$ cat src/rtl/delay_line_pkg.sv
// rtl/delay_line_pkg.sv - shared width helper for the delay blocks
package delay_line_pkg;

  // Ceiling log2, never below 1, so a select port always has at least one bit.
  function automatic int clog2(input int value);
    int width;
    width = 1;
    while ((1 << width) < value) width++;
    return width;
  endfunction

endpackage

$ cat src/rtl/delay_line_if.sv
// rtl/delay_line_if.sv - control, data and status bundle of the delay line
interface delay_line_if #(
  parameter int N = 8,
  parameter int D = 4
);
  import delay_line_pkg::*;

  localparam int SW = clog2(D + 1);

  logic          en;
  logic          flush;
  logic [SW-1:0] sel;
  logic [N-1:0]  d;
  logic          vin;
  logic [N-1:0]  q;
  logic          vout;
  logic          primed;

  modport master (
    output en, flush, sel, d, vin,
    input  q, vout, primed
  );

  modport slave (
    input  en, flush, sel, d, vin,
    output q, vout, primed
  );
endinterface

$ cat src/rtl/dly_stage.sv
// rtl/dly_stage.sv - one enabled, flushable register stage of the delay line
module dly_stage #(
  parameter int W = 9
) (
  input  logic         clk,
  input  logic         clr_n,
  input  logic         en,
  input  logic         flush,
  input  logic [W-1:0] d,
  output logic [W-1:0] q
);

  // Flush wins over enable so data presented on a flush edge is discarded.
  always_ff @(posedge clk or negedge clr_n) begin
    if (!clr_n) begin
      q <= '0;
    end else if (flush) begin
      q <= '0;
    end else if (en) begin
      q <= d;
    end
  end

endmodule

$ cat src/rtl/delay_line.sv
// rtl/delay_line.sv - selectable-depth data/valid delay line with fill tracking
module delay_line
  import delay_line_pkg::*;
#(
  parameter int N = 8,
  parameter int D = 4
) (
  input  logic         clk,
  input  logic         clr_n,
  delay_line_if.slave  bus
);

  localparam int            SW      = clog2(D + 1);
  localparam logic [SW-1:0] SEL_MAX = SW'(D);

  // Each stage carries {valid, data}; the valid bit rides along with its data.
  logic [N:0]    stage_q [D];
  logic [SW-1:0] sel_eff;
  logic [SW-1:0] fill;

  for (genvar i = 0; i < D; i++) begin : g_stage
    logic [N:0] stage_d;
    if (i == 0) begin : g_head
      assign stage_d = {bus.vin, bus.d};
    end else begin : g_link
      assign stage_d = stage_q[i-1];
    end
    dly_stage #(.W(N + 1)) u_stage (
      .clk   (clk),
      .clr_n (clr_n),
      .en    (bus.en),
      .flush (bus.flush),
      .d     (stage_d),
      .q     (stage_q[i])
    );
  end

  // Clamp the requested depth into 1..D; the clamped value drives tap and primed.
  always_comb begin
    sel_eff = bus.sel;
    if (bus.sel == '0) begin
      sel_eff = SW'(1);
    end else if (bus.sel > SEL_MAX) begin
      sel_eff = SEL_MAX;
    end
  end

  // Tap mux: output follows stage[sel_eff-1] with no register, so sel changes act at once.
  always_comb begin
    bus.q    = '0;
    bus.vout = 1'b0;
    for (int i = 0; i < D; i++) begin
      if (sel_eff == SW'(i + 1)) begin
        {bus.vout, bus.q} = stage_q[i];
      end
    end
  end

  // Fill counter counts enabled shifts since reset/flush and saturates at D.
  always_ff @(posedge clk or negedge clr_n) begin
    if (!clr_n) begin
      fill <= '0;
    end else if (bus.flush) begin
      fill <= '0;
    end else if (bus.en && (fill != SEL_MAX)) begin
      fill <= fill + SW'(1);
    end
  end

  assign bus.primed = (fill >= sel_eff);

endmodule

$ cat src/flat_wrapper.sv
// flat-port wrapper written by rule: the top's interface ports become plain ports
module delay_line_flat import delay_line_pkg::*;
#(
  parameter int N = 8,
  parameter int D = 4
)
  (clk, clr_n, bus_en, bus_flush, bus_sel, bus_d, bus_vin, bus_q, bus_vout, bus_primed);
  delay_line_if #(.N(N), .D(D)) bus_i ();
  input  logic clk;
  input  logic clr_n;
  input wire logic [$bits(bus_i.en)-1:0] bus_en;
  input wire logic [$bits(bus_i.flush)-1:0] bus_flush;
  input wire logic [$bits(bus_i.sel)-1:0] bus_sel;
  input wire logic [$bits(bus_i.d)-1:0] bus_d;
  input wire logic [$bits(bus_i.vin)-1:0] bus_vin;
  output wire logic [$bits(bus_i.q)-1:0] bus_q;
  output wire logic [$bits(bus_i.vout)-1:0] bus_vout;
  output wire logic [$bits(bus_i.primed)-1:0] bus_primed;
  assign bus_i.en = bus_en;
  assign bus_i.flush = bus_flush;
  assign bus_i.sel = bus_sel;
  assign bus_i.d = bus_d;
  assign bus_i.vin = bus_vin;
  assign bus_q = bus_i.q;
  assign bus_vout = bus_i.vout;
  assign bus_primed = bus_i.primed;
  delay_line #(.N(N), .D(D)) u_core (.clk(clk), .clr_n(clr_n), .bus(bus_i));
endmodule
$ cat config.mk
export PLATFORM = ihp-sg13g2
export DESIGN_NAME = delay_line_flat
export DESIGN_NICKNAME = d
export VERILOG_FILES = /design/src/rtl/delay_line_pkg.sv /design/src/rtl/delay_line_if.sv /design/src/rtl/dly_stage.sv /design/src/rtl/delay_line.sv /design/src/flat_wrapper.sv
export SDC_FILE = /design/constraint.sdc
export NUM_CORES = 1
export LEC_CHECK = 0
export ABC_AREA = 0
export BUFFER_PORTS_ARGS = -buffer_cell sg13g2_buf_4
export CORE_AREA = 24 24 135 138
export DETAILED_ROUTE_END_ITERATION = 12
export DIE_AREA = 0 0 159 162
export SYNTH_ARGS = -nofsm -noshare
export SYNTH_HDL_FRONTEND = slang
export SYNTH_SLANG_ARGS = --single-unit
$ cat constraint.sdc
create_clock -name clk -period 1.68 [get_ports clk]
set_input_delay 0.336 -clock clk [delete_from_list [all_inputs] [get_ports clk]]
set_output_delay 0.336 -clock clk [all_outputs]
set_load 0.02 [all_outputs]
== Word level (Yosys, flattened, before mapping) ==
Cells that the tools add are included.

* Magnitude comparators: 2
* Reduce and logical (&&, ||, !) cells: 4
* Equal/unequal tests: 5
* Mux-type cells: 20
* Add/subtract/negate cells: 1

{| class="wikitable"
|+ Operators with widths
! operator !! count
|-
| two-way mux 9 bit || 8
|-
| two-way mux 8 bit || 4
|-
| two-way mux 3 bit || 4
|-
| == test 3 x 2 -> 1 bit (second input constant) || 2
|-
| two-way mux 1 bit || 4
|-
| nonzero test 2 bit || 2
|-
| adder 3 x 1 -> 3 bit (second input constant) || 1
|-
| == test 3 x 1 -> 1 bit (second input constant) || 1
|-
| == test 3 bit (second input constant) || 1
|-
| >= comparator 3 bit || 1
|-
| greater-than comparator 3 bit (second input constant) || 1
|-
| zero test 3 bit || 1
|-
| != test 3 bit (second input constant) || 1
|-
| logical AND 1 bit || 1
|}

* Word-level logic and storage cells: 37
* Output and inout port bits: 10
* Input bits: 16
* Bits in registers: 39

== Logic depth before layout (Yosys ltp) ==
Gate-level depths: netlist (run 1).

* Depth after elaboration: 8
* Mapped depth: 5
* Gate-level depth less buffers: 3

== Modules after synthesis ==
A second synthesis (run 1) with hierarchy kept.

* Cells, all modules: 208
* Area total of the unflattened synthesis: 3535.9 µm²

{| class="wikitable"
|+ By module, submodules not included
! module !! cells an instance !! times used !! seq. area each (µm²) !! area an instance (µm²)
|-
| dly_stage || 37 || 4 || 440.9 || 698.5
|-
| delay_line || 60 || 1 || 147.0 || 741.7
|}

== Worst setup path after synthesis (run 1) ==
OpenSTA, ideal clock, no wires.

* Path kind: in2out
* Start: input port bus_sel[0]
* End: output port bus_q[5]
* Cell stages on the path: 5
* Buffers on the path: 2
* Slack: 0.583 ns
* Arrival time: 0.761 ns
* Data required time: 1.344 ns
* Path through: buf_8 buf_8 nand2b_1 o21ai_1 o21ai_1

* Longest elaborated chain between the ends: 8
* Elaborated cells on any way between the ends: 12
* Those cells by class: order compare: 1; eq/ne: 4; mux: 6; reduce/logical: 1

{| class="wikitable"
|+ Ends and longest elaborated chain
! element !! RTL line !! source
|-
| from (decl) || flat_wrapper.sv:13 || <nowiki>input wire logic [$bits(bus_i.sel)-1:0] bus_sel;</nowiki>
|-
| greater-than comparator 3 bit || delay_line.sv:43 || <nowiki>end else if (bus.sel > SEL_MAX) begin</nowiki>
|-
| two-way mux 3 bit || delay_line.sv:43 ||
|-
| two-way mux 3 bit * || delay_line.sv:41 || <nowiki>if (bus.sel == '0) begin</nowiki>
|-
| == test 3 x 1 -> 1 bit || delay_line.sv:53 || <nowiki>if (sel_eff == SW'(i + 1)) begin</nowiki>
|-
| two-way mux 8 bit (3 in a row) || delay_line.sv:53 ||
|-
| two-way mux 8 bit * || delay_line.sv:53 ||
|-
| to (decl) || flat_wrapper.sv:16 || <nowiki>output wire logic [$bits(bus_i.q)-1:0] bus_q;</nowiki>
|}

Every way passes the cells marked *; elsewhere a longest branch is shown, timed or not.

== Final worst setup path (run 1) ==
* Start: input port bus_sel[2]
* End: output port bus_q[3]

Same word-level chain as after synthesis.

==> results of run 1 <==
how the worst max path moves through the flow:
stage               start       end  slack, ns  cells past startpoint
6_report       bus_sel[2]  bus_q[3]       0.28                      5
5_1_grt        bus_sel[2]  bus_q[2]       0.22                      5
4_1_cts        bus_sel[2]  bus_q[3]       0.28                      5
3_5_place_dp   bus_sel[2]  bus_q[3]       0.28                      5
3_3_place_gp   bus_sel[2]  bus_q[1]       0.30                      5
2_1_floorplan  bus_sel[0]  bus_q[5]       0.58                      5
sequential cells by signal (all words and copies together), names as in the netlist:
register,cells
u_core.g_stage.u_stage.q,36
u_core.fill,3
placed cells by master, fill, tap and decap left out, drive strengths merged:
cell type   n
or2         1
nand2b     49
xnor2       1
xor2        1
nand3       1
nand2      37
a221oi      1
inv         2
dfrbpq     39
a22oi       9
nor2b       1
buf        65
o21ai      18
nor2        3
a21oi      37
nand3b      1
critical path, cell delays in order:
cell and delay, ns:
sg13g2_buf_4 0.07, sg13g2_nand2b_1 0.25, sg13g2_buf_1 0.17, sg13g2_o21ai_1 0.12
sg13g2_buf_4 0.13
logic make-up (layout without fill, tap and decap cells):
family | count (synthesis) | count (layout) | synth area share
simple gates | 93 | 93 | 0.216
compound gates | 65 | 65 | 0.170
flops | 39 | 39 | 0.531
buf+inv | 17 | 67 | 0.0746
xor+xnor | 2 | 2 | 0.00807
through the flow:
step                      cells   util  hold slack [ns]  setup slack, ns  total power, µW
after CTS                   266  0.334            0.238            0.279             1860
after global placement      256  0.323            0.292            0.299             1460
final                       266  0.334            0.245            0.277             1850
after floorplan             216      -            0.279            0.583             1410
after global routing        266  0.334            0.221            0.222             1910
after detailed placement    256  0.323            0.298            0.285             1460
where the power goes:
group | switching, µW | total (µW) | internal [µW]
combinational | 77.9 | 150 | 72.3
clock | 201 | 399 | 198
sequential | 13.3 | 1300 | 1280
total | 292 | 1850 | 1550
routing by layer:
metal | up-vias | wire length, µm
Metal2 | 699 | 3100
Metal3 | 17 | 3150
Metal1 | 861 | -
Metal4 | 2 | 61
Metal5 | - | 17
synthesized netlist by cell type:
cell type / count / area [µm²]
sg13g2_or2_1: 1 / 9.07
sg13g2_inv_1: 1 / 5.44
sg13g2_xor2_1: 1 / 14.5
sg13g2_buf_1: 3 / 21.8
sg13g2_a21oi_1: 37 / 336
sg13g2_nor2_2: 1 / 10.9
sg13g2_buf_8: 6 / 142
sg13g2_nand2b_1: 49 / 445
sg13g2_xnor2_1: 1 / 14.5
sg13g2_nand3_1: 1 / 9.07
sg13g2_nor2_1: 2 / 14.5
sg13g2_buf_16: 1 / 45.4
sg13g2_nor2b_1: 1 / 9.07
sg13g2_o21ai_1: 18 / 163
sg13g2_nand3b_1: 1 / 12.7
sg13g2_a22oi_1: 9 / 97.6
sg13g2_dfrbpq_1: 39 / 1910
sg13g2_buf_2: 6 / 54.4
sg13g2_a221oi_1: 1 / 14.5
sg13g2_nand2_1: 37 / 269
final cells by class:
cell class                      instances  area (µm²)  share of cell area
Multi-Input combinational cell        160        1420               0.349
Inverter                                1        5.44             0.00134
Sequential cell                        39        1910               0.470
Timing Repair Buffer                   56         591               0.146
Clock buffer                            9         131              0.0322
Clock inverter                          1        5.44             0.00134
==> summary.md, run 1 <==
| Metric | Value |
|---|---|
| Outcome | complete, no violations |
| Crit path arrival time | 1.07 ns |
| Share of final-layout standard cells stronger than drive strength 1 | 0.139 |
| Core Area | 12200 µm² |
| Pins over their fanout limit | 0 |
| Part of the Yosys area used for sequential elements | 0.531 |
| Worst Hold Path Cells | 2 |
| Number of hold violations in the final report | 0 |
| Post-cts sizing count | 0 |
| Worst hold path startpoint | bus_flush |
| End point of the worst hold path | u_core.g_stage[0].u_stage.q[8] |
| TritonCTS clock tree | done |
| Headroom to the max-slew limit | 0.899 |
| Count of H-tree levels built during CTS | 3 |
| Number of violations reported at the end of detailed-routing iteration 0 | 52 |
| Die Wd | around 160 µm |
| Pins Over Slew Limit | 0 |
| Critical path endpoint category | primary output |
| Total Wirelength | 6.33 mm |
| Clock slew at reported path FFs | 0.04 ns |
| Worst clock skew | about 0.0021 ns |
| Placer Congestion | approximately 0.48 |
| Required time of the critical path | 1.34 ns |
| Total negative setup slack | 0 ns |
| Via count of the first global-routing pass | about 1600 |
| Wire length of the first global-routing pass | around 10 mm |
| Post-synthesis to final-layout area growth | 12.9% |
| Maximum count of clock buffers along a single path | 2 |
| Share of the clock period used by the worst path | 0.835 |
| Class of the worst hold path | in -> reg |
| Overall global routing resource usage | 0.0349 |
| Count of TritonRoute iterations in the first routing pass | 4 |
| Highest-utilization routing layer at the global route stage | Metal2 |
| Transition at the pin with the smallest max-transition slack | 0.253 ns |
| Post-CTS Hold Buffers | 0 |
| Worst Setup Path Type | in -> out |
| Depth of the worst register-to-register path | 3 |
| Routing usage on Metal2 | 0.0778 |
| Setup violators final | 0 |
| Post-CTS setup buffer count | 0 |
| Total number of clock tree sinks | 39 |
| Peak clock frequency supported by timing | 0.713 GHz |
| Ports | 26 |
| Vias after detailed routing | approximately 1600 |
| Number of core rows | 29 |
| Area enclosed by the die boundary | 25800 µm² |
| Die height | 162 µm |
| Average wire length per cell after detail routing | 23.8 µm |
| Number of vias per cell | 5.94 |
| Maximum number of pins on one net before global-route repair | 9 |
| Sort of element at the start of the critical path | input pin |
| Synthesis Warnings | 1 |
| Nets@finish | 283 |
| Final antenna-violating net count | 0 |
| Pwr dens | 455 nW/µm² |
| Largest vdd supply drop | 3.76 mV |
| Static leakage | 0.520 µW |
| Drc violations | 0 |
| Global-route congestion overflow total | 0 |
| Largest fanout on the critical path | 6 |
| Destination of the worst register-to-register timing path | u_core.fill[2] |
| Area post-placement | 3930 µm² |
| Clock network latency to the later pin of the worst-skew pair | between 0.2 and 0.25 ns |
| Antenna violations before repair | 0 |
| Metal3 track utilization from global routing | 0.0631 |
| Cell chosen for the clock root | sg13g2_buf_4 |
| Final HPWL DP | a little under 5 mm |
| Netlist area before placement | 3600 µm² |
| Filler cells | 810 |
| Total clock buffers created by CTS | 9 |
| Taps Inserted | 0 |
| Metal4 Use GR | 0 |
| Crit Reg-Reg Startpoint | u_core.fill[0] |
| Synthesized flop and latch total | 39 |
| Average cell area after synthesis | roughly 17 µm² |
| Number of max-capacitance violations reported | 0 |
| Post-route cell area | slightly above 4000 µm² |
| Synth unique cells | 20 |
| Diode insertion count for antenna repair | 0 |
| Worst R2R Setup Slack | 1.03 ns |
| Final critical path time including I/O delays and setup | ~1.4 ns |
| Unrepaired setup endpoints after global routing | false |
| Syn_nets | approximately 230 |
| Initial core utilization | 0.296 |
| Number of standard cells after synthesis | roughly 220 |
| Port-buffer cells | 25 |
Note: power is estimated with default switching activity, not from simulation.
==> inputs of run 2 (changes only) <==
==> constraint.sdc (replaced) <==
create_clock -name clk -period 1.15 [get_ports clk]
set_input_delay 0.23 -clock clk [delete_from_list [all_inputs] [get_ports clk]]
set_output_delay 0.23 -clock clk [all_outputs]
set_load 0.02 [all_outputs]
==> run 2 against run 1 <==
Design area is 2.1% higher; utilization rose by 0.69 points; worst setup slack lost 0.20 ns; power rose by 47%; critical endpoint is now bus_q[4]; largest cell class unchanged; largest power group unchanged; highest routed layer is now Metal4.
==> summary.md, run 2 (synthesis results as in run 1) <==
| Metric | Value |
|---|---|
| Largest registers | u_core.g_stage.u_stage.q (36), u_core.fill (3) |
| Die height | 162 µm (unchanged) |
| Most frequent cells in the layout | sg13g2_nand2b_1 (49), sg13g2_nand2_1 (37), sg13g2_a21oi_1 (37), sg13g2_dfrbpq_1 (36), sg13g2_buf_4 (34) |
| Count of H-tree levels built during CTS | 3 (unchanged) |
| Headroom to the max-slew limit | 0.909 (+0.0103) |
| Initial core utilization | 0.296 (unchanged) |
| Ports | 26 (unchanged) |
| Overall global routing resource usage | 0.0365 (+0.00164) |
| Die Wd | 159 µm (unchanged) |
| Sort of element at the start of the critical path | flop |
| Setup violators final | 0 (unchanged) |
| Clock network latency to the later pin of the worst-skew pair | 0.22 ns (about the same) |
| Number of vias per cell | 5.96 (+0.46%) |
| Worst clock skew | 0.00239 ns (+0.000310 ns) |
| Total Wirelength | 6.45 mm (+1.9%) |
| Taps Inserted | 0 (unchanged) |
| Filler cells | 802 (-0.99%) |
| Transition at the pin with the smallest max-transition slack | 0.227 ns (-0.0257 ns) |
| Average wire length per cell after detail routing | 23.6 µm (-0.67%) |
| Port-buffer cells | 25 (unchanged) |
| Pwr dens | 653 nW/µm² (+44%) |
| Largest Register | u_core.g_stage.u_stage.q |
| Largest fanout on the critical path | 3 (-3) |
| Unrepaired setup endpoints after global routing | true |
| Via count of the first global-routing pass | 1730 (+6.7%) |
| Maximum count of clock buffers along a single path | 2 (unchanged) |
| TritonCTS clock tree | done |
| Cell chosen for the clock root | sg13g2_buf_4 |
| Crit path arrival time | 0.85 ns (-0.22 ns) |
| Pins Over Slew Limit | 0 (unchanged) |
| Post-CTS Hold Buffers | 0 (unchanged) |
| Share of the clock period used by the worst path | 0.936 |
| Worst Setup Path Type | reg -> out |
| Count of TritonRoute iterations in the first routing pass | 4 (unchanged) |
| Total number of clock tree sinks | 39 (unchanged) |
| Largest register FFs | 36 (unchanged) |
| Share of final-layout standard cells stronger than drive strength 1 | 0.172 (+0.0331) |
| Worst-case setup margin in the final layout | 0.0731 ns (-0.203 ns) |
| Worst slack at placement | 0.0763 ns (-0.209 ns) |
| Most common cell after layout, fill and taps aside | sg13g2_nand2b_1 |
| Maximum number of pins on one net before global-route repair | 9 (unchanged) |
| Final antenna-violating net count | 0 (unchanged) |
| Total negative setup slack | 0 ns (unchanged) |
| Critical path endpoint category | primary output |
| Largest vdd supply drop | 13.6 mV (+260%) |
| Pins over their fanout limit | 0 (unchanged) |
| Class of the worst hold path | in -> reg |
| Core Area | 12200 µm² (unchanged) |
| Placer Congestion | 0.477 (-0.54%) |
| Outcome | complete, no violations |
| Post-synthesis to final-layout area growth | 15.2% |
| Peak clock frequency supported by timing | 0.929 GHz |
| Drc violations | 0 (unchanged) |
| Final hold slack | 0.153 ns (-0.0926 ns) |
| Final critical path time including I/O delays and setup | around 1.1 ns |
| Area enclosed by the die boundary | 25800 µm² (unchanged) |
| Total clock buffers created by CTS | 9 (unchanged) |
| Number of hold violations in the final report | 0 (unchanged) |
| Number of core rows | 29 (unchanged) |
| Wire length of the first global-routing pass | 10.4 mm (+4.7%) |
| Antenna violations before repair | 0 (unchanged) |
| Area post-placement | 3990 µm² (+1.6%) |
| Number of max-capacitance violations reported | 0 (unchanged) |
| Number of violations reported at the end of detailed-routing iteration 0 | 59 (+13%) |
| Static leakage | 0.517 µW (-0.59%) |
| Global-route congestion overflow total | 0 (unchanged) |
| Post-route cell area | 4150 µm² (+2.1%) |
| Final HPWL DP | 5.13 mm (+3.4%) |
| Clock slew at reported path FFs | 0.04 ns (about the same) |
| Vias after detailed routing | 1628 (+3.1%) |
| Required time of the critical path | 0.92 ns (-0.42 ns) |
| Nets@finish | 290 (+2.5%) |
| Diode insertion count for antenna repair | 0 (unchanged) |
run 2: cell types whose count changed in the layout (fill, tap and decap cells not counted), sizes merged:
| cell | previous run | this run |
|---|---|---|
| buf | 65 | 72 |
run 2: cell type report:
cell class	count	area [µm²]	area share
Inverter	1	5.44	0.00131
Multi-Input combinational cell	160	1420	0.342
Sequential cell	39	1920	0.462
Clock inverter	1	5.44	0.00131
Timing Repair Buffer	63	670	0.161
Clock buffer	9	131	0.0315
run 2: where the power goes:
group          internal, µW  switching (µW)
sequential             1880            18.8
combinational           115             116
clock                   289             290
run 2: critical path, cell delays in order, from the launching register on:
cell	delay, ns
sg13g2_dfrbpq_2	0.20
sg13g2_nand2b_1	0.07
sg13g2_o21ai_1	0.05
sg13g2_o21ai_1	0.15
sg13g2_buf_4	0.15
run 2: final timing paths:
| kind | end | slack, ns | start | depth (start not counted) |
|---|---|---|---|---|
| max in group asynchronous | u_core.g_stage[0].u_stage.q[1] | 0.58 | clr_n | 3 |
| hold / removal | u_core.g_stage[2].u_stage.q[8] | 0.15 | bus_flush | 2 |
| setup reg to reg | u_core.fill[2] | 0.49 | u_core.fill[0] | 4 |
| hold reg to reg | u_core.g_stage[3].u_stage.q[6] | 0.31 | u_core.g_stage[2].u_stage.q[6] | 2 |
| min in group asynchronous | u_core.g_stage[1].u_stage.q[4] | 0.22 | clr_n | 1 |
| setup / recovery | bus_q[4] | 0.07 | u_core.g_stage[2].u_stage.q[4] | 4 |
run 2: per-stage QoR:
step           instances  utilization  total power (µW)
5_1_grt              273        0.341              2810
6_report             273        0.341              2710
3_3_place_gp         261        0.328              2140
2_1_floorplan        216            -              2050
3_5_place_dp         262        0.328              2150
4_1_cts              272        0.339              2730
run 2: layer usage:
metal | part of all wire | wire (µm) | GRT usage | vias up
Metal5 | 0 | 0 | 0 | -
Metal4 | 0.017 | 109 | 0 | 0
Metal3 | 0.50 | 3230 | 0.0655 | 26
Metal2 | 0.48 | 3110 | 0.0822 | 735
Metal1 | - | - | - | 867
run 2: what timing repair did:
action,in CTS,in global routing
setup buffers,0,1
pin swaps,0,4
gates resized for setup,1,3
endpoints found under the setup margin,1,3
==> inputs of run 3 (changes only) <==
--- a/config.mk
+++ b/config.mk
@@ -6,10 +6,10 @@
 export NUM_CORES = 1
 export LEC_CHECK = 0
 export ABC_AREA = 0
-export BUFFER_PORTS_ARGS = -buffer_cell sg13g2_buf_4
-export CORE_AREA = 24 24 135 138
+export BUFFER_PORTS_ARGS = -buffer_cell sg13g2_buf_2
+export CORE_AREA = 35 35 146 149
 export DETAILED_ROUTE_END_ITERATION = 12
-export DIE_AREA = 0 0 159 162
+export DIE_AREA = 0 0 181 184
 export SYNTH_ARGS = -nofsm -noshare
 export SYNTH_HDL_FRONTEND = slang
 export SYNTH_SLANG_ARGS = --single-unit
==> run 3 against run 2 <==
Maximum frequency is 1.6% lower; largest power group unchanged; worst hold slack gained 0.013 ns; flip-flop and latch count is the same; cell count increased by 0.37%; sequential power about the same; clock power is 2% higher; global-route usage down 0.72 points; combinational power is 5% lower; critical path depth unchanged; register-to-register slack got worse by 0.07 ns; first-iteration DRC count fell by 19%.
==> summary.md, run 3 (synthesis results as in run 1) <==
| Metric | Value |
|---|---|
| Port-buffer cells | 25 (unchanged) |
| Final HPWL DP | 5.48 mm (+6.8%) |
| Maximum count of clock buffers along a single path | 2 (unchanged) |
| Final critical path time including I/O delays and setup | 1.09 ns (+0.0172 ns) |
| Setup violators final | 0 (unchanged) |
| Length of routed wiring on Metal2 | 3.69 mm (+18%) |
| Maximum number of pins on one net before global-route repair | 9 (unchanged) |
| Number of max-capacitance violations reported | 0 (unchanged) |
| Class of the worst hold path | in -> reg |
| Worst hold path startpoint | bus_d[4] |
| Initial core utilization | 0.296 (unchanged) |
| Unrepaired setup endpoints after global routing | true |
| Vias after detailed routing | 1658 (+1.8%) |
| Transition at the pin with the smallest max-transition slack | 0.246 ns (+0.0189 ns) |
| Number of core rows | 29 (unchanged) |
| Global-route congestion overflow total | 0 (unchanged) |
| Peak clock frequency supported by timing | 0.914 GHz (-1.6%) |
| Top routing layer used | Metal4 |
| Share of final-layout standard cells stronger than drive strength 1 | 0.153 (-0.0189) |
| Depth of the worst register-to-register path | 5 (+1) |
| Most common cell after layout, fill and taps aside | sg13g2_nand2b_1 |
| Most frequent cells in the layout | sg13g2_nand2b_1 (49), sg13g2_dfrbpq_1 (38), sg13g2_nand2_1 (37), sg13g2_a21oi_1 (37), sg13g2_buf_1 (33) |
| Average wire length per cell after detail routing | 25.9 µm (+9.4%) |
| Final antenna-violating net count | 0 (unchanged) |
| Pwr dens | 672 nW/µm² (+2.9%) |
| Worst clock skew | 0.00471 ns (+0.00232 ns) |
| Post-CTS Hold Buffers | 0 (unchanged) |
| Cell chosen for the clock root | sg13g2_buf_4 |
| Total number of clock tree sinks | 39 (unchanged) |
| Nets@finish | 291 (+0.34%) |
| Sort of element at the start of the critical path | flop |
| Total Wirelength | 7.09 mm (+9.8%) |
| Share of the clock period used by the worst path | 0.951 (+0.0149) |
| Core Area | 12200 µm² (unchanged) |
| Destination of the worst register-to-register timing path | u_core.fill[2] |
| Die Wd | 181 µm (+14%) |
| Metal3 Routed Length | 3.29 mm (+2.0%) |
| Placer Congestion | 0.487 (+2.0%) |
| Wire length of the first global-routing pass | 11.0 mm (+5.4%) |
| Tot Pwr | 2700 µW (-0.12%) |
| Die height | 184 µm (+14%) |
| Placed instance count | 261 (-0.38%) |
| Required time of the critical path | 0.92 ns (about the same) |
| Crit path arrival time | 0.86 ns (about the same) |
| Pins over their fanout limit | 0 (unchanged) |
| Area enclosed by the die boundary | 33300 µm² (+29%) |
| Count of H-tree levels built during CTS | 3 (unchanged) |
| End point of the worst hold path | u_core.g_stage[0].u_stage.q[4] |
| TritonCTS clock tree | done |
| Outcome | complete, no violations |
| Metal4 routed wirelength | 103 µm (-5.5%) |
| Final hold slack | 0.165 ns (+0.0125 ns) |
| Headroom to the max-slew limit | 0.902 (-0.00755) |
| Clock slew at reported path FFs | 0.04 ns (about the same) |
| Ports | 26 (unchanged) |
| Worst Hold Path Cells | 3 (+1) |
| Largest register FFs | 36 (unchanged) |
| Diode insertion count for antenna repair | 0 (unchanged) |
| Total negative setup slack | 0 ns (unchanged) |
| Crit Reg-Reg Startpoint | u_core.fill[0] |
| Largest fanout on the critical path | 4 (+1) |
| Number of hold violations in the final report | 0 (unchanged) |
| Post-synthesis to final-layout area growth | 11.8% |
| Number of violations reported at the end of detailed-routing iteration 0 | 48 (-19%) |
| Taps Inserted | 0 (unchanged) |
| Static leakage | 0.519 µW (+0.41%) |
| Number of vias per cell | 6.05 (+1.5%) |
| Critical path endpoint category | primary output |
| Via count of the first global-routing pass | 1703 (-1.6%) |
| Worst R2R Setup Slack | 0.42 ns (-0.07 ns) |
| Worst-case setup margin in the final layout | 0.0559 ns (-0.0172 ns) |
| Worst Setup Path Type | reg -> out |
| Worst slack at placement | 0.0839 ns (+0.00762 ns) |
| Total clock buffers created by CTS | 9 (unchanged) |
| Pins Over Slew Limit | 0 (unchanged) |
| Largest registers | u_core.g_stage.u_stage.q (36), u_core.fill (3) |
| Count of TritonRoute iterations in the first routing pass | 4 (unchanged) |
| Number of standard cells in the final layout excluding fillers | 274 (+0.37%) |
| Clock network latency to the later pin of the worst-skew pair | 0.23 ns (about the same) |
| Drc violations | 0 (unchanged) |
| Overall global routing resource usage | 0.0294 (-0.00715) |
| Largest Register | u_core.g_stage.u_stage.q |
| Antenna violations before repair | 0 (unchanged) |
| Largest vdd supply drop | 7.08 mV (-48%) |
run 3: changes by cell type in the layout (fill, tap and decap cells not counted):
cell and delta:
sg13g2_dfrbpq_2 -2, sg13g2_buf_8 +1, sg13g2_buf_1 +4, sg13g2_buf_2 +21
sg13g2_dfrbpq_1 +2, sg13g2_buf_4 -25
run 3: cell type report:
type,instances,area (µm²)
Sequential cell,39,1910
Timing Repair Buffer,64,550
Clock buffer,9,131
Inverter,1,5.44
Fill cell,827,8130
Clock inverter,1,5.44
Multi-Input combinational cell,160,1420
run 3: repair_timing:
action,4_1_cts,5_1_grt
setup buffers,0,3
setup endpoints to repair,1,1
pin swaps,0,2
hold endpoints to repair,0,0
resized for setup,1,1
run 3: metrics by stage:
stage	utilization	instance area [µm²]
floorplan	-	3600
global placement	0.317	3850
detailed placement	0.317	3850
CTS	0.328	3990
global route	0.331	4020
finish	0.331	4020
run 3: how the worst max path moves through the flow:
stage                    from  depth (start not counted)    endpoint  slack, ns
4_1_cts        u_core.fill[0]                          4  bus_primed       0.02
5_1_grt        u_core.fill[0]                          4  bus_primed     -0.007
3_3_place_gp       bus_sel[2]                          5    bus_q[6]       0.08
2_1_floorplan      bus_sel[0]                          5    bus_q[5]       0.26
6_report       u_core.fill[0]                          4  bus_primed       0.06
3_5_place_dp       bus_sel[2]                          5    bus_q[6]       0.08
run 3: metal layers:
layer / vias to the layer above / global-route usage
Metal1: 874 / -
Metal2: 757 / 0.0690
Metal3: 27 / 0.0504
Metal4: 0 / 0
Metal5: - / 0
run 3: critical path: stages (launching register included):
cell,delay (ns)
sg13g2_dfrbpq_2,0.20
sg13g2_nand2b_1,0.06
sg13g2_a221oi_1,0.16
sg13g2_or2_1,0.13
sg13g2_buf_8,0.08
run 3: where the power goes:
part / internal (µW) / total [µW] / switching, µW
combinational: 99.1 / 219 / 119
sequential: 1880 / 1900 / 19.4
clock: 289 / 589 / 299
